--- src/rtl/clock_pkg.sv ---
// ============================================================================
//  Module      : clock_pkg
//  Description : Shared state encoding, BCD limits and digit indices for the
//                time-of-day core.
//  Revision    : 1.0 - initial release
// ============================================================================
`default_nettype none

package clock_pkg;

    typedef enum logic [1:0] {
        ST_RUN      = 2'd0,
        ST_SET_HOUR = 2'd1,
        ST_SET_MIN  = 2'd2
    } clk_state_t;

    localparam logic [3:0] c_digit_max        = 4'd9;
    localparam logic [3:0] c_ms_tens_max      = 4'd5;
    localparam logic [3:0] c_hr_tens_max      = 4'd2;
    localparam logic [3:0] c_hr_units_max_at2 = 4'd3;

    localparam int c_idx_sec0  = 0;
    localparam int c_idx_sec1  = 1;
    localparam int c_idx_min0  = 2;
    localparam int c_idx_min1  = 3;
    localparam int c_idx_hour0 = 4;
    localparam int c_idx_hour1 = 5;

endpackage

`default_nettype wire

--- src/rtl/btn_debounce.sv ---
// ============================================================================
//  Module      : btn_debounce
//  Description : 2-FF synchroniser, stability counter and rising-edge pulse.
//  Revision    : 1.0 - initial release
// ============================================================================
`default_nettype none

module btn_debounce #(
    parameter int DB_CYCLES = 1000000
) (
    input  logic clk,
    input  logic rst,
    input  logic btn_raw,
    output logic press_p
);

    localparam int c_cnt_w = (DB_CYCLES > 1) ? $clog2(DB_CYCLES) : 1;
    localparam logic [c_cnt_w-1:0] c_cnt_last = c_cnt_w'(DB_CYCLES - 1);

    logic               r_sync1;
    logic               r_sync2;
    logic               r_stable;
    logic               r_stable_d;
    logic [c_cnt_w-1:0] r_cnt;

    // Accepted level only flips after the synchronised level has differed
    // from it for DB_CYCLES consecutive cycles; any bounce restarts the count.
    always_ff @(posedge clk or negedge rst) begin
        if (!rst) begin
            r_sync1    <= 1'b0;
            r_sync2    <= 1'b0;
            r_stable   <= 1'b0;
            r_stable_d <= 1'b0;
            r_cnt      <= '0;
        end else begin
            r_sync1    <= btn_raw;
            r_sync2    <= r_sync1;
            r_stable_d <= r_stable;
            if (r_sync2 == r_stable) begin
                r_cnt <= '0;
            end else if (r_cnt == c_cnt_last) begin
                r_stable <= r_sync2;
                r_cnt    <= '0;
            end else begin
                r_cnt <= r_cnt + 1'b1;
            end
        end
    end

    assign press_p = r_stable & ~r_stable_d;

endmodule

`default_nettype wire

--- src/rtl/bcd_clock_core.sv ---
// ============================================================================
//  Module      : bcd_clock_core
//  Description : 24-hour BCD time-of-day counter with two-button time setting.
//  Revision    : 1.0 - initial release
// ============================================================================
`default_nettype none

module bcd_clock_core
    import clock_pkg::*;
#(
    parameter int CLK_DIV   = 100000000,
    parameter int DB_CYCLES = 1000000
) (
    input  logic       clk,
    input  logic       rst,
    input  logic       btn_mode,
    input  logic       btn_inc,
    output logic [3:0] sec0,
    output logic [3:0] sec1,
    output logic [3:0] min0,
    output logic [3:0] min1,
    output logic [3:0] hour0,
    output logic [3:0] hour1,
    output logic [5:0] blink_mask,
    output logic       sec_pulse
);

    localparam int c_div_w = $clog2(CLK_DIV);
    localparam logic [c_div_w-1:0] c_div_last = c_div_w'(CLK_DIV - 1);

    clk_state_t         r_state;
    clk_state_t         w_state_next;
    logic [c_div_w-1:0] r_div;
    logic [3:0]         r_sec0, r_sec1, r_min0, r_min1, r_hour0, r_hour1;
    logic               r_sec_pulse;
    logic               w_mode_p, w_inc_p, w_tick;
    logic [5:0]         w_blink;
    logic [3:0]         w_sec0_nx, w_sec1_nx, w_min0_nx, w_min1_nx;
    logic [3:0]         w_hour0_nx, w_hour1_nx;
    logic               w_sec_wrap, w_min_wrap;

    btn_debounce #(.DB_CYCLES(DB_CYCLES)) u_db_mode (
        .clk     (clk),
        .rst     (rst),
        .btn_raw (btn_mode),
        .press_p (w_mode_p)
    );

    btn_debounce #(.DB_CYCLES(DB_CYCLES)) u_db_inc (
        .clk     (clk),
        .rst     (rst),
        .btn_raw (btn_inc),
        .press_p (w_inc_p)
    );

    assign w_tick = (r_state == ST_RUN) && (r_div == c_div_last);

    always_ff @(posedge clk or negedge rst) begin
        if (!rst) begin
            r_state <= ST_RUN;
        end else begin
            r_state <= w_state_next;
        end
    end

    always_comb begin
        w_state_next = r_state;
        w_blink      = '0;
        case (r_state)
            ST_RUN: begin
                if (w_mode_p) w_state_next = ST_SET_HOUR;
            end
            ST_SET_HOUR: begin
                w_blink[c_idx_hour1] = 1'b1;
                w_blink[c_idx_hour0] = 1'b1;
                if (w_mode_p) w_state_next = ST_SET_MIN;
            end
            ST_SET_MIN: begin
                w_blink[c_idx_min1] = 1'b1;
                w_blink[c_idx_min0] = 1'b1;
                if (w_mode_p) w_state_next = ST_RUN;
            end
            default: w_state_next = ST_RUN;
        endcase
    end

    // Held at zero outside RUN and on the RUN->SET edge, so leaving SET_MIN
    // always restarts a full CLK_DIV period.
    always_ff @(posedge clk or negedge rst) begin
        if (!rst) begin
            r_div <= '0;
        end else if ((r_state != ST_RUN) || w_mode_p || w_tick) begin
            r_div <= '0;
        end else begin
            r_div <= r_div + 1'b1;
        end
    end

    // Per-field successors; the tick cascade and the edit buttons share them.
    always_comb begin
        w_sec_wrap = (r_sec1 == c_ms_tens_max) && (r_sec0 == c_digit_max);
        w_min_wrap = (r_min1 == c_ms_tens_max) && (r_min0 == c_digit_max);

        w_sec0_nx = r_sec0 + 4'd1;
        w_sec1_nx = r_sec1;
        if (r_sec0 == c_digit_max) begin
            w_sec0_nx = 4'd0;
            w_sec1_nx = (r_sec1 == c_ms_tens_max) ? 4'd0 : r_sec1 + 4'd1;
        end

        w_min0_nx = r_min0 + 4'd1;
        w_min1_nx = r_min1;
        if (r_min0 == c_digit_max) begin
            w_min0_nx = 4'd0;
            w_min1_nx = (r_min1 == c_ms_tens_max) ? 4'd0 : r_min1 + 4'd1;
        end

        w_hour0_nx = r_hour0 + 4'd1;
        w_hour1_nx = r_hour1;
        if ((r_hour1 == c_hr_tens_max) && (r_hour0 == c_hr_units_max_at2)) begin
            w_hour0_nx = 4'd0;
            w_hour1_nx = 4'd0;
        end else if (r_hour0 == c_digit_max) begin
            w_hour0_nx = 4'd0;
            w_hour1_nx = r_hour1 + 4'd1;
        end
    end

    always_ff @(posedge clk or negedge rst) begin
        if (!rst) begin
            r_sec0      <= 4'd0;
            r_sec1      <= 4'd0;
            r_min0      <= 4'd0;
            r_min1      <= 4'd0;
            r_hour0     <= 4'd0;
            r_hour1     <= 4'd0;
            r_sec_pulse <= 1'b0;
        end else begin
            r_sec_pulse <= 1'b0;
            case (r_state)
                ST_RUN: begin
                    // A mode press wins over a coincident tick.
                    if (!w_mode_p && w_tick) begin
                        r_sec_pulse <= 1'b1;
                        r_sec0      <= w_sec0_nx;
                        r_sec1      <= w_sec1_nx;
                        if (w_sec_wrap) begin
                            r_min0 <= w_min0_nx;
                            r_min1 <= w_min1_nx;
                            if (w_min_wrap) begin
                                r_hour0 <= w_hour0_nx;
                                r_hour1 <= w_hour1_nx;
                            end
                        end
                    end
                end
                ST_SET_HOUR: begin
                    if (!w_mode_p && w_inc_p) begin
                        r_hour0 <= w_hour0_nx;
                        r_hour1 <= w_hour1_nx;
                    end
                end
                ST_SET_MIN: begin
                    if (w_mode_p) begin
                        r_sec0 <= 4'd0;
                        r_sec1 <= 4'd0;
                    end else if (w_inc_p) begin
                        r_min0 <= w_min0_nx;
                        r_min1 <= w_min1_nx;
                    end
                end
                default: ;
            endcase
        end
    end

    assign sec0       = r_sec0;
    assign sec1       = r_sec1;
    assign min0       = r_min0;
    assign min1       = r_min1;
    assign hour0      = r_hour0;
    assign hour1      = r_hour1;
    assign blink_mask = w_blink;
    assign sec_pulse  = r_sec_pulse;

endmodule

`default_nettype wire

--- config.mk ---
export PLATFORM = ihp-sg13g2
export DESIGN_NAME = bcd_clock_core
export DESIGN_NICKNAME = d
export VERILOG_FILES = /design/src/rtl/clock_pkg.sv /design/src/rtl/btn_debounce.sv /design/src/rtl/bcd_clock_core.sv
export SDC_FILE = /design/constraint.sdc
export NUM_CORES = 1
export LEC_CHECK = 0
export ABC_AREA = 1
export BUFFER_PORTS_ARGS = -buffer_cell sg13g2_buf_2
export CORE_ASPECT_RATIO = 0.5
export CORE_MARGIN = 20
export CORE_UTILIZATION = 40
export CTS_CLUSTER_DIAMETER = 120
export DETAILED_ROUTE_END_ITERATION = 8
export GPL_TIMING_DRIVEN = 1
export PLACE_DENSITY = 0.6
export SLEW_MARGIN = 15
export SYNTH_ARGS = -nofsm -noshare
export SYNTH_HDL_FRONTEND = slang
export SYNTH_HIERARCHICAL = 1
export SYNTH_SLANG_ARGS = --single-unit
--- constraint.sdc ---
create_clock -name clk -period 1.5 [get_ports clk]
set_input_delay 0.225 -clock clk [delete_from_list [all_inputs] [get_ports clk]]
set_output_delay 0.225 -clock clk [all_outputs]
set_load 0.1 [all_outputs]
; ---- After elaboration in Yosys (flattened, before gate mapping)
; Index checks and enable logic that the tools add are counted.
[totals]
inputBits = 4
register_bits = 102
output_inout_bits = 31
elab_cells = 126
[classes]
reduce_logical = 20
addsub = 9
bitwise_logic = 6
n_eq_ne = 24
mux = 48
[ops]
columns = op, count
row1 = two-way mux 4 bit, 29
row2 = two-way mux 20 bit, 4
row3 = case mux 4 bit (2 select lines), 6
row4 = adder 20 x 1 -> 20 bit (second input constant), 2
row5 = equality test 20 bit (second input constant), 2
row6 = adder 27 x 1 -> 27 bit (second input constant), 1
row7 = equality test 27 bit (second input constant), 1
row8 = two-way mux 27 bit, 1
row9 = adder 4 x 1 -> 4 bit (second input constant), 6
row10 = inequality test 2 bit (second input constant), 8
row11 = equality test 4 bit (second input constant), 3
row12 = two-way mux 2 bit, 5
row13 = AND reduction 5 bit, 2
row14 = equality test 4 x 2 -> 1 bit (second input constant), 2
row15 = equality test 4 x 3 -> 1 bit (second input constant), 2
row16 = logical AND 1 bit, 6
row17 = case mux 2 bit (3 select lines), 1
row18 = AND reduction 3 bit, 2
row19 = nonzero test 2 bit, 3
row20 = inequality test 2 x 1 -> 1 bit (second input constant), 2
row21 = inverter 1 bit, 4
row22 = AND reduction 2 bit, 2
row23 = AND reduction 4 bit, 1
row24 = bitwise AND 1 bit, 2
row25 = 7 further kinds, 10

; ---- Logic depth before layout (Yosys ltp)
; Gate-level depths: netlist of the first run.
[depth]
word_depth = 7
depth_mapped = 12
mapped_depth_nobuf = 12

; ---- Cells and area by module
; The synthesis of the first run kept the hierarchy.
[modules_own_cells]
columns = module, n_inst, seq_area_each_um2, area_per_inst_um2, cells_each
row1 = bcd_clock_core, 1, 2645.4, 4904.3, 323
row2 = btn_debounce (u_db_mode), 1, 1175.7, 1990.4, 120
row3 = btn_debounce (u_db_inc), 1, 1175.7, 1919.6, 111

; ---- Worst setup path after synthesis of the first run
; OpenSTA, ideal clock, no wires.
[synth_timing]
kind = flip-flop to flip-flop
start = register r_state[1]
end = register r_min1[1], in the netlist min1[1]
path_buffers = 0
stages_incl_launch_ff = 9
setup_slack_ps = -152
synth_period_minus_slack_ps = 1652
required_time_ps = 1376
setup_time_ps = 124
t_arrival_ps = 1529
cell_sequence = dfrbpq_1 -> inv_1 -> nor2_1 -> nand3_1 -> nand2_2 -> nand2_2 -> inv_2 -> nand2_1 -> a21oi_1
[synth_via]
elab_chain_len = 5
elab_cells_between_ends = 11
classes_between = 5 x eq/ne / 1 x mux / 5 x reduce/logical
[synth_lines]
columns = item, line
row1 = "start, declared", bcd_clock_core.sv:31  ; clk_state_t r_state;
row2 = "start signal, assigned", bcd_clock_core.sv:62  ; r_state <= w_state_next;
row3 = zero test 2 bit, "bcd_clock_core.sv:56, bcd_clock_core.sv:140"
row4 = logical AND 1 bit, bcd_clock_core.sv:56  ; assign w_tick = (r_state == ST_RUN) && (r_div == c_div_last);
row5 = logical AND 1 bit, bcd_clock_core.sv:143  ; if (!w_mode_p && w_tick) begin
row6 = inequality test 2 x 1 -> 1 bit (no source line), --
row7 = AND reduction 5 bit (no source line), --
row8 = "end signal, assigned", bcd_clock_core.sv:149  ; r_min1 <= w_min1_nx;
row9 = "end signal, assigned", bcd_clock_core.sv:169  ; r_min1 <= w_min1_nx;
row10 = "end, declared", bcd_clock_core.sv:34  ; logic [3:0] r_sec0, r_sec1, r_min0, r_min1, r_hour0, r_hour1;
; Several ways; a longest one is shown, not always the timed one.
; A chain may end at the register's enable or synchronous reset.

; ---- Final worst setup path of the first run
[layout_timing]
start = register r_div[0]
end = register r_div[19]
[layout_via]
elab_chain_len = 4
elab_cells_between_ends = 5
classes_between = 1 x add/sub / 1 x eq/ne / 1 x mux / 2 x reduce/logical
[layout_lines]
columns = item, line
row1 = "start, declared", bcd_clock_core.sv:33  ; logic [c_div_w-1:0] r_div;
row2 = "start signal, assigned", bcd_clock_core.sv:95  ; r_div <= r_div + 1'b1;
row3 = branches (longest 3 deep; another with adder 27 x 1 -> 27 bit), --
row4 = two-way mux 27 bit *, bcd_clock_core.sv:92  ; end else if ((r_state != ST_RUN) || w_mode_p || w_tick) begin
; Every way passes the cells marked *.

==> results of run 1 <==
## area by class of cell
| type | count | share of cell area, % |
|---|---|---|
| tie cells | 2 | 0.132 |
| flip-flops and latches | 102 | 45.8 |
| inverters | 97 | 5.25 |
| repair buffers | 128 | 10.3 |
| multi-input cells | 345 | 31.3 |
| clock inverters | 10 | 0.497 |
| clock buffers | 17 | 6.84 |
## worst max-delay path by stage
stage                                       startpoint                       endpoint  cells after the start
after floorplan            u_db_inc/r_cnt[1]$_DFF_PN0_   u_db_inc/r_cnt[19]$_DFF_PN0_                     11
after global placement    u_db_mode/r_cnt[0]$_DFF_PN0_  u_db_mode/r_cnt[17]$_DFF_PN0_                     10
after detailed placement            r_div[0]$_DFF_PN0_           hour0[2]$_DFFE_PN0P_                     13
after CTS                  u_db_inc/r_cnt[1]$_DFF_PN0_   u_db_inc/r_cnt[19]$_DFF_PN0_                     11
after global routing                r_div[0]$_DFF_PN0_            r_div[19]$_DFF_PN0_                     11
final                               r_div[0]$_DFF_PN0_            r_div[19]$_DFF_PN0_                     11
## logic make-up (layout without fill, tap and decap cells)
group	count (synthesis)	in the layout	share of synthesized area, %
DFF	102	102	56.7
xor gates and xnor gates	15	15	2.47
buffers and inverters	106	252	6.81
other	1	2	0.0823
muxes	3	3	0.618
AOI/OAI and AO/OA	34	34	3.56
and+or+nand+nor	293	293	29.8
## placed cells by master (no fill, tap or decap), drive strengths merged, types with 10 or more instances in the layout
| cell | Yosys | routed |
|---|---|---|
| inv | 97 | 107 |
| a21oi | 12 | 12 |
| nor2 | 91 | 91 |
| nor2b | 11 | 11 |
| xnor2 | 11 | 11 |
| dfrbpq | 102 | 102 |
| nand2 | 62 | 62 |
| nand4 | 16 | 16 |
| nor4 | 10 | 10 |
| buf | 9 | 143 |
| nand3 | 19 | 19 |
| nor3 | 73 | 73 |
| o21ai | 21 | 21 |
## power by group
part | switching [mW] | total, mW | internal, mW
logic | 0.0668 | 0.0896 | 0.0227
registers | 0.00663 | 3.69 | 3.69
clock network | 0.803 | 2.42 | 1.62
## what timing repair did
item	in CTS	in global routing
endpoints found under the hold margin	1	1
setup endpoints to repair	22	49
hold buffers	1	1
setup buffers	9	36
pin swaps	1	25
resized for setup	1	83
## metal layers
layer	vias up	wire length [µm]	share of wire [%]	GRT usage [%]
Metal4	0	229	1.7	0
Metal5	-	0	0	0
Metal2	1709	7850	57	12.5
Metal1	2154	-	-	-
Metal3	62	5800	42	8.04
## state kept, by name (all words and copies together) (netlist names)
signal and count:
r_div 27, u_db_inc/r_cnt 20, u_db_mode/r_cnt 20, hour0 4, hour1 4, min0 4, min1 4, sec0 4
sec1 4, r_state 2, sec_pulse 1, u_db_inc/r_stable 1, u_db_inc/r_stable_d 1, u_db_inc/r_sync1 1, u_db_inc/r_sync2 1, u_db_mode/r_stable 1
u_db_mode/r_stable_d 1, u_db_mode/r_sync1 1, u_db_mode/r_sync2 1
## stage by stage
step	setup TNS, ns	total power [mW]	utilization (%)	cell area (µm²)
2_1_floorplan	-0.0881	3.75	-	8830
3_3_place_gp	0	3.81	44.1	9440
3_5_place_dp	-0.220	3.81	44.1	9440
4_1_cts	-0.0379	6.24	48.3	10300
5_1_grt	-3.91	6.35	51.2	11000
6_report	-0.108	6.20	51.2	11000
==> results.txt, run 1 <==
CP Buf/Inv Count: 3
1st-pass router iterations: 4
#FFs+latches synth: 102
Footprint of the multi-input gates: 3430 µm²
GP Congestion: 0.456
Worst reg2reg path depth: 11
Clock tree buffer depth: 2
Leakage Power: 710 nW
CP endpoint kind: flip-flop
Post-Syn Area: 8810 µm²
Routed wire per std cell: 19.8 µm
Clock Skews: 0.00597 ns
Number of H-tree levels: 4
Nets: 697
Clock latency on the worst-skew pair: 0.30 ns
Pre-CTS setup slack: -0.0439 ns
Power per Cell Area: 566 nW/µm²
Fill cells: 1,234
FF+latch area: 5020 µm²
Critical path fanouts, max: 3
Vias: 3,925
Root Buffer: buf_8
Min-Delay Endpoint: u_db_mode/r_sync2$_DFF_PN0_
Mapped Cells: 554
Vias in the first global route: 3,818
Reg-to-reg endpoint: r_div[19]$_DFF_PN0_
First-pass GRT wire length: 22,000 µm
PortBufs: 32
Final Slew Violations: 0
Peak supply drop: 15.4 mV
Final HPWL DP: 9770 µm
Finished Layout Cells: 701
FP Rows: 27
Status: complete, but fails checks
Req. time, crit path: 1.66 ns
RSZ-0062 raised after global routing: true
Post-synth top area share: 56.7%
Top-count cell post-synth: dfrbpq_1
Kind of cell adding the most delay to the critical path: simple AND/OR/NAND/NOR gates
Share of layout cells above drive strength 1: 24.3%
Final Hold Fails: 0
Worst EP arrival: 1.74 ns
Yosys cell types: 28
Tap Count: 0
Setup crit start kind: flip-flop
Final wirelength: 13,900 µm
DR vias/cell: 5.60
Diodes inserted: 0
Final worst-path cycle share: 105%
Seq/Total Area, Yosys: 56.7%
CP max-delay cell: nand4_1
Final setup violation count: 3
Hold WC Path Type: reg2reg
Critical R2R Launch: r_div[0]$_DFF_PN0_
Synth-to-Final Area Change: 24.4%
CTS sink cnt: 102
Placed insts: 630
Reg2reg setup slack: -0.08 ns
Leading area contributor after synthesis: dfrbpq_1
Residual DRC: 0
Largest net degree at the start of global routing: 17
Die area: 36,200 µm²
Synth top cells by count: 102 x dfrbpq_1, 93 x inv_1, 87 x nor2_1
Actual slew at the worst max-slew pin: 0.312 ns
WHS: 0.192 ns
DRT iter0 DRCs: 132
Core area: 21,400 µm²
IO Count: 35
Synth area leaders: dfrbpq_1 57%, nor2_1 7.2%, nor3_1 6.0%, inv_1 5.7%, nand2_1 4.4%
Detail Route Antenna Nets: 0
Worst setup margin: -0.0769 ns
Starting density of the core: 41.2%
Chip width: 250 µm
Failing checks: fanout limit, setup timing
All-Layer GR Usage: 5.02%
Synth Flop Type: dfrbpq_1
Max stage delay on crit path: 0.21 ns
Syn avg cell area: 15.9 µm²
CTS tree: built
Min-delay src: u_db_mode/r_sync1$_DFF_PN0_
Slew margin rel.: 87.6%
CTS Buf Count: 17
Clk slew on worst S/H paths: 0.03 ns
Fin crit period: 1.58 ns
GR Overflow Total: 0
Cell count of the worst hold path: 0
Synthesis warning total: 5
WS Path Type: reg2reg
Initial antenna violation count: 0
MaxCap Viol Count: 0
Max-fanout violation count: 1
CP cell instances: nand2_2 -> nor3_2 -> nand4_1 -> buf_2 -> nor3_2 -> nand4_1 -> buf_2 -> buf_8 -> nor2_2 -> nand2_2 -> a221oi_1
FMAX: 634 MHz
Die Ht: 145 µm
Note: power is estimated with default switching activity, not from simulation.
==> run 2: changes to the inputs <==
--- a/config.mk
+++ b/config.mk
@@ -10,6 +10,7 @@
 export CORE_ASPECT_RATIO = 0.5
 export CORE_MARGIN = 20
 export CORE_UTILIZATION = 40
+export CTS_BUF_LIST = sg13g2_buf_4 sg13g2_buf_8
 export CTS_CLUSTER_DIAMETER = 120
 export DETAILED_ROUTE_END_ITERATION = 8
 export GPL_TIMING_DRIVEN = 1
==> run 2 against run 1 <==
Net effect:
- the flow still finishes with violations (fanout limit, setup timing)
- global-route usage about the same
- combinational power fell by 4.1%
- wire length is 2.3% lower
- die area unchanged
- clock-buffer cell count unchanged
- maximum frequency rose by 3.3%
- flip-flop and latch count stayed put
- cell count decreased by 0.57%
- clock skew fell by 0.00084 ns
- power fell by 14%
- worst setup slack better by 0.050 ns
- final area is 4.5% lower
- highest routed layer unchanged
==> results.txt, run 2 (synthesis results as in run 1) <==
Die Ht: 145 µm (unchanged)
Detail Route Antenna Nets: 0 (unchanged)
Kind of cell adding the most delay to the critical path: simple AND/OR/NAND/NOR gates
Req. time, crit path: 1.61 ns (-0.05 ns)
Routed wire per std cell: 19.4 µm (-1.8%)
Cell count of the worst hold path: 1 (+1)
Commonest non-fill, non-tap cells in the layout: 98 x inv_1, 91 x dfrbpq_1, 79 x nor2_1
CTS sink cnt: 102 (unchanged)
Final Hold Fails: 0 (unchanged)
CTS tree: built
Critical path fanouts, max: 4 (+1)
Reg-to-reg endpoint: u_db_inc/r_cnt[19]$_DFF_PN0_
Max reg flops: 27 (unchanged)
Clk slew on worst S/H paths: 0.03 ns (about the same)
GP Congestion: 0.456 (unchanged)
FMAX: 655 MHz (+3.3%)
Final worst-path cycle share: 102% (-3.3 points)
Metal4 GRT Util: 0% (unchanged)
Setup TNS: -0.0271 ns (+0.0809 ns)
Starting density of the core: 41.2% (unchanged)
FP Rows: 27 (unchanged)
Max-fanout violation count: 1 (unchanged)
Synth-to-Final Area Change: 18.8%
Initial antenna violation count: 0 (unchanged)
Die area: 36,200 µm² (unchanged)
Worst reg2reg path depth: 11 (unchanged)
RSZ-0062 raised after global routing: true
Tap Count: 0 (unchanged)
Actual slew at the worst max-slew pin: 0.312 ns (+0.000321 ns)
CP dominant cell by count: nor3_2
PortBufs: 32 (unchanged)
Worst EP arrival: 1.64 ns (-0.10 ns)
All-Layer GR Usage: 4.97% (-0.048 points)
CP max-delay cell: dfrbpq_2
Clock Skews: 0.00513 ns (-0.000836 ns)
Leakage Power: 725 nW (+2.0%)
Critical R2R Launch: u_db_inc/r_cnt[1]$_DFF_PN0_
DR vias/cell: 5.61 (+0.14%)
Core area: 21,400 µm² (unchanged)
Metal3 Resource Use GR: 8.10% (+0.066 points)
Power per Cell Area: 507 nW/µm² (-10%)
Metal2 Use GR: 12.2% (-0.30 points)
Biggest regs: r_div: 27 flops, u_db_inc/r_cnt: 20 flops, u_db_mode/r_cnt: 20 flops
Status: complete, but fails checks
Peak supply drop: 14.3 mV (-7.2%)
Min-delay src: btn_inc
1st-pass router iterations: 4 (unchanged)
Vias: 3,908 (-0.43%)
WHS: 0.0802 ns (-0.112 ns)
Final setup violation count: 1 (-2)
Share of layout cells above drive strength 1: 22.2% (-2.0 points)
Commonest non-fill, non-tap cell in the layout: inv_1
Diodes inserted: 0 (unchanged)
CP Buf/Inv Count: 0 (-3)
Max stage delay on crit path: 0.19 ns (-0.02 ns)
Pre-CTS setup slack: -0.0439 ns (unchanged)
Chip width: 250 µm (unchanged)
Slew margin rel.: 87.5% (about the same)
Top reg by flops: r_div
DRT iter0 DRCs: 154 (+17%)
Number of H-tree levels: 4 (unchanged)
Fin crit period: 1.53 ns (-0.0499 ns)
IO Count: 35 (unchanged)
CTS Buf Count: 17 (unchanged)
Final wirelength: 13,600 µm (-2.3%)
Design Power: 5.31 mW (-14%)
Clock tree buffer depth: 2 (unchanged)
FF+latch area: 5020 µm² (unchanged)
First-pass GRT wire length: 21,800 µm (-0.62%)
Worst setup margin: -0.0271 ns (+0.0499 ns)
Final HPWL DP: 9770 µm (unchanged)
Residual DRC: 0 (unchanged)
Fill cells: 1,284 (+4.1%)
WS Path Type: reg2reg
CP cell instances: nand2_2 -> nor3_2 -> nand4_1 -> nor3_2 -> nand3_1 -> nor3_2 -> nand3_1 -> nor3_2 -> nand2_2 -> nand2b_2 -> nor2b_2
Busiest layer in global routing: Metal2
Clock latency on the worst-skew pair: 0.23 ns (-0.07 ns)
MaxCap Viol Count: 0 (unchanged)
CP endpoint kind: flip-flop
Nets: 693 (-0.57%)
Hold WC Path Type: in2reg
Min-Delay Endpoint: u_db_inc/r_sync1$_DFF_PN0_
Footprint of the multi-input gates: 3370 µm² (-1.5%)
Vias in the first global route: 3,802 (-0.42%)
Setup crit start kind: flip-flop
Failing checks: fanout limit, setup timing
Final Slew Violations: 0 (unchanged)
Largest net degree at the start of global routing: 17 (unchanged)
Root Buffer: buf_8
GR Overflow Total: 0 (unchanged)
Reg2reg setup slack: -0.03 ns (+0.05 ns)
## run 2: changes by cell type in the layout (fill, tap and decap cells not counted), sizes merged
cell / previous run / this run
buf: 143 / 141
dlygate4sd3: 2 / 0
## run 2: through the flow
stage	instance area [µm²]	cells	utilization (%)
global placement	9440	630	44.1
global route	10500	697	48.9
CTS	9960	665	46.5
floorplan	8830	555	-
detailed placement	9440	630	44.1
finish	10500	697	48.9
## run 2: area by class of cell
cell class              instances  share of cell area [%]
repair buffers                124                    10.0
inverters                      97                    5.34
clock buffers                  17                    3.83
flip-flops and latches        102                    47.9
clock inverters                10                   0.520
multi-input cells             345                    32.2
tie cells                       2                   0.139
## run 2: layer usage
layer	up-vias	wire length, µm
Metal5	-	0
Metal4	0	217
Metal3	55	5800
Metal2	1709	7540
Metal1	2144	-
## run 2: worst max-delay path by stage
stage                            startpoint                             to  slack (ns)  cells past startpoint
3_3_place_gp   u_db_mode/r_cnt[0]$_DFF_PN0_  u_db_mode/r_cnt[17]$_DFF_PN0_       0.002                     10
4_1_cts         u_db_inc/r_cnt[1]$_DFF_PN0_   u_db_inc/r_cnt[19]$_DFF_PN0_       -0.04                     11
6_report        u_db_inc/r_cnt[1]$_DFF_PN0_   u_db_inc/r_cnt[19]$_DFF_PN0_       -0.03                     11
3_5_place_dp             r_div[0]$_DFF_PN0_           hour0[2]$_DFFE_PN0P_       -0.04                     13
5_1_grt         u_db_inc/r_cnt[1]$_DFF_PN0_   u_db_inc/r_cnt[19]$_DFF_PN0_       -0.19                     11
2_1_floorplan   u_db_inc/r_cnt[1]$_DFF_PN0_   u_db_inc/r_cnt[19]$_DFF_PN0_       -0.05                     11
## run 2: what timing repair did
action	CTS	global route
setup endpoints to repair	18	47
cloned	0	0
resized for setup	0	65
pin swaps	1	25
hold buffers	0	0
setup buffers	8	34
## run 2: power by group
part	switching, mW	internal, mW	total (mW)
Combinational	0.0659	0.0199	0.0859
Sequential	0.00657	3.68	3.69
Clock	0.684	0.847	1.53
Total	0.757	4.55	5.31
==> run 3: changes to the inputs <==
--- a/config.mk
+++ b/config.mk
@@ -7,7 +7,6 @@
 export LEC_CHECK = 0
 export ABC_AREA = 1
 export BUFFER_PORTS_ARGS = -buffer_cell sg13g2_buf_2
-export CORE_ASPECT_RATIO = 0.5
 export CORE_MARGIN = 20
 export CORE_UTILIZATION = 40
 export CTS_BUF_LIST = sg13g2_buf_4 sg13g2_buf_8
==> run 3 against run 2 <==
Net effect:
- the run still ends with fanout limit, setup timing unresolved
- cell count increased by 3.2%
- power is 0.16% higher
- sequential power hardly changed
- register-to-register slack got worse by 0.03 ns
- wire length grew 7.7%
- maximum frequency decreased by 2.0%
- flip-flop and latch count unchanged
- non-clock buffer count rose by 17
- critical path type unchanged
- largest power group unchanged
- highest routed layer is now Metal5
==> results.txt, run 3 (synthesis results as in run 1) <==
Final Slew Violations: 0 (unchanged)
Root Buffer: buf_8
Hold WC Path Type: in2reg
Fill cells: 1,256 (-2.2%)
Worst setup margin: -0.0577 ns (-0.0306 ns)
GR Overflow Total: 0 (unchanged)
DR vias/cell: 5.65 (+0.79%)
All-Layer GR Usage: 5.48% (+0.51 points)
Power share of the clock group: 28.9% (about the same)
Internal Power: 4.56 mW (+0.27%)
Nets: 710 (+2.5%)
CTS Buf Count: 17 (unchanged)
CTS Hold Buffers Added: 0 (unchanged)
Core Util, Final: 50.0% (+1.1 points)
First-pass GRT wire length: 23,200 µm (+6.3%)
Detail Route Antenna Nets: 0 (unchanged)
Clk slew on worst S/H paths: 0.03 ns (about the same)
Actual slew at the worst max-slew pin: 0.313 ns (+0.000621 ns)
Routed wire per std cell: 20.3 µm (+4.4%)
MaxCap Viol Count: 0 (unchanged)
Vias: 4,063 (+4.0%)
Leakage Power: 708 nW (-2.3%)
Setup TNS: -0.225 ns (-0.198 ns)
Final Hold Fails: 0 (unchanged)
WS Path Type: reg2reg
IO Count: 35 (unchanged)
Final setup violation count: 6 (+5)
Chip width: 188 µm (-25%)
Core area: 21,200 µm² (-0.81%)
Vias in the first global route: 3,937 (+3.6%)
Worst EP arrival: 1.67 ns (+0.03 ns)
Final HPWL DP: 10,500 µm (+6.9%)
Sw Ratio: 14.2% (-0.094 points)
Number of H-tree levels: 4 (unchanged)
Failing checks: fanout limit, setup timing
Kind of cell adding the most delay to the critical path: simple AND/OR/NAND/NOR gates
Pre-CTS setup slack: -0.0183 ns (+0.0256 ns)
FP Rows: 38 (+41%)
Final worst-path cycle share: 104% (+2.0 points)
CP dominant cell by count: nor3_2
Status: complete, but fails checks
PortBufs: 32 (unchanged)
Share of layout cells above drive strength 1: 22.4% (+0.15 points)
FMAX: 642 MHz (-2.0%)
Final wirelength: 14,600 µm (+7.7%)
Fin crit period: 1.56 ns (+0.0306 ns)
WHS: 0.0796 ns (-0.000587 ns)
RSZ-0062 raised after global routing: true
1st-pass router iterations: 4 (unchanged)
Max reg flops: 27 (unchanged)
Slew margin rel.: 87.5% (about the same)
Power per Cell Area: 500 nW/µm² (-1.3%)
Sw Pwr: 0.753 mW (-0.50%)
Max-fanout violation count: 1 (unchanged)
Setup crit start kind: flip-flop
Largest net degree at the start of global routing: 17 (unchanged)
Max stage delay on crit path: 0.19 ns (about the same)
Tap Count: 0 (unchanged)
DRT iter0 DRCs: 159 (+3.2%)
Req. time, crit path: 1.61 ns (about the same)
Die Ht: 188 µm (+30%)
CP endpoint kind: flip-flop
Clock tree buffer depth: 2 (unchanged)
Clock latency on the worst-skew pair: 0.23 ns (about the same)
Die area: 35,500 µm² (-2.0%)
Reg power frac: 69.4% (about the same)
Commonest non-fill, non-tap cell in the layout: inv_1
Top reg by flops: r_div
CP max-delay cell: dfrbpq_2
Critical path fanouts, max: 5 (+1)
CP Buf/Inv Count: 4 (+4)
Diodes inserted: 0 (unchanged)
CP cell instances: nand2_2 -> nor3_2 -> nand4_1 -> buf_2 -> nor3_2 -> nand4_1 -> nor3_2 -> buf_8 -> inv_8 -> nor3_2 -> buf_1 -> nor3_1
Residual DRC: 0 (unchanged)
Biggest regs: r_div: 27 flops, u_db_inc/r_cnt: 20 flops, u_db_mode/r_cnt: 20 flops
Initial antenna violation count: 0 (unchanged)
Starting density of the core: 41.5% (+0.33 points)
GP Congestion: 0.519 (+14%)
CTS tree: built
Peak supply drop: 14.9 mV (+4.3%)
Synth-to-Final Area Change: 20.5%
Commonest non-fill, non-tap cells in the layout: 97 x inv_1, 92 x dfrbpq_1, 88 x buf_1
CTS sink cnt: 102 (unchanged)
Clock Skews: 0.00446 ns (-0.000676 ns)
Combinational power share: 1.7% (about the same)
run 3: power groups by stage:
stage	Combinational, mW	Sequential, mW	Clock, mW
floorplan	0.0294	3.72	0
global placement	0.0841	3.72	0
detailed placement	0.0859	3.72	0
CTS	0.0878	3.69	1.58
global route	0.100	3.69	1.67
finish	0.0895	3.69	1.54
run 3: layout make-up:
class,count,area (µm²),area share (%)
clock inverters,15,81.6,0.769
clock buffers,17,401,3.77
flip-flops and latches,102,5020,47.2
inverters,97,570,5.36
tie cells,2,14.5,0.137
multi-input cells,345,3360,31.6
repair buffers,141,1180,11.1
run 3: worst register-to-register path: stages (launching register included):
cell      delay, ns
dfrbpq_2       0.19
nand2_2        0.06
nor3_2         0.10
nand4_1        0.13
buf_2          0.12
nor3_2         0.10
nand4_1        0.18
nor3_2         0.15
buf_8          0.12
inv_8          0.03
nor3_2         0.13
buf_1          0.10
nor3_1         0.04
run 3: routing by layer:
metal	share of wire, %	track usage (%)	routed length [µm]
Metal4	1.9	0	273
Metal3	41	8.42	5940
Metal2	57	14.1	8380
Metal5	0.014	0	2
run 3: path summary, 6_finish.rpt:
check | to | cells past startpoint | slack [ns] | from
max | r_div[23]$_DFF_PN0_ | 12 | -0.06 | r_div[0]$_DFF_PN0_
min | u_db_mode/r_sync1$_DFF_PN0_ | 1 | 0.08 | btn_mode
max reg2reg | r_div[23]$_DFF_PN0_ | 12 | -0.06 | r_div[0]$_DFF_PN0_
min reg2reg | u_db_mode/r_sync2$_DFF_PN0_ | 0 | 0.19 | u_db_mode/r_sync1$_DFF_PN0_
max in group asynchronous | sec1[0]$_DFFE_PN0P_ | 3 | 0.81 | rst
min in group asynchronous | u_db_mode/r_sync2$_DFF_PN0_ | 1 | 0.25 | rst
run 3: per-stage QoR:
| step | std cells | instance area (µm²) | power, mW |
|---|---|---|---|
| global placement | 633 | 9470 | 3.81 |
| global route | 719 | 10600 | 5.46 |
| CTS | 690 | 10100 | 5.35 |
| detailed placement | 633 | 9470 | 3.81 |
| finish | 719 | 10600 | 5.32 |
| floorplan | 555 | 8830 | 3.75 |
run 3: timing repair:
item / 4_1_cts / 5_1_grt
resized for setup: 2 / 68
setup buffers: 25 / 38
endpoints found under the setup margin: 4 / 57
pin swaps: 6 / 32
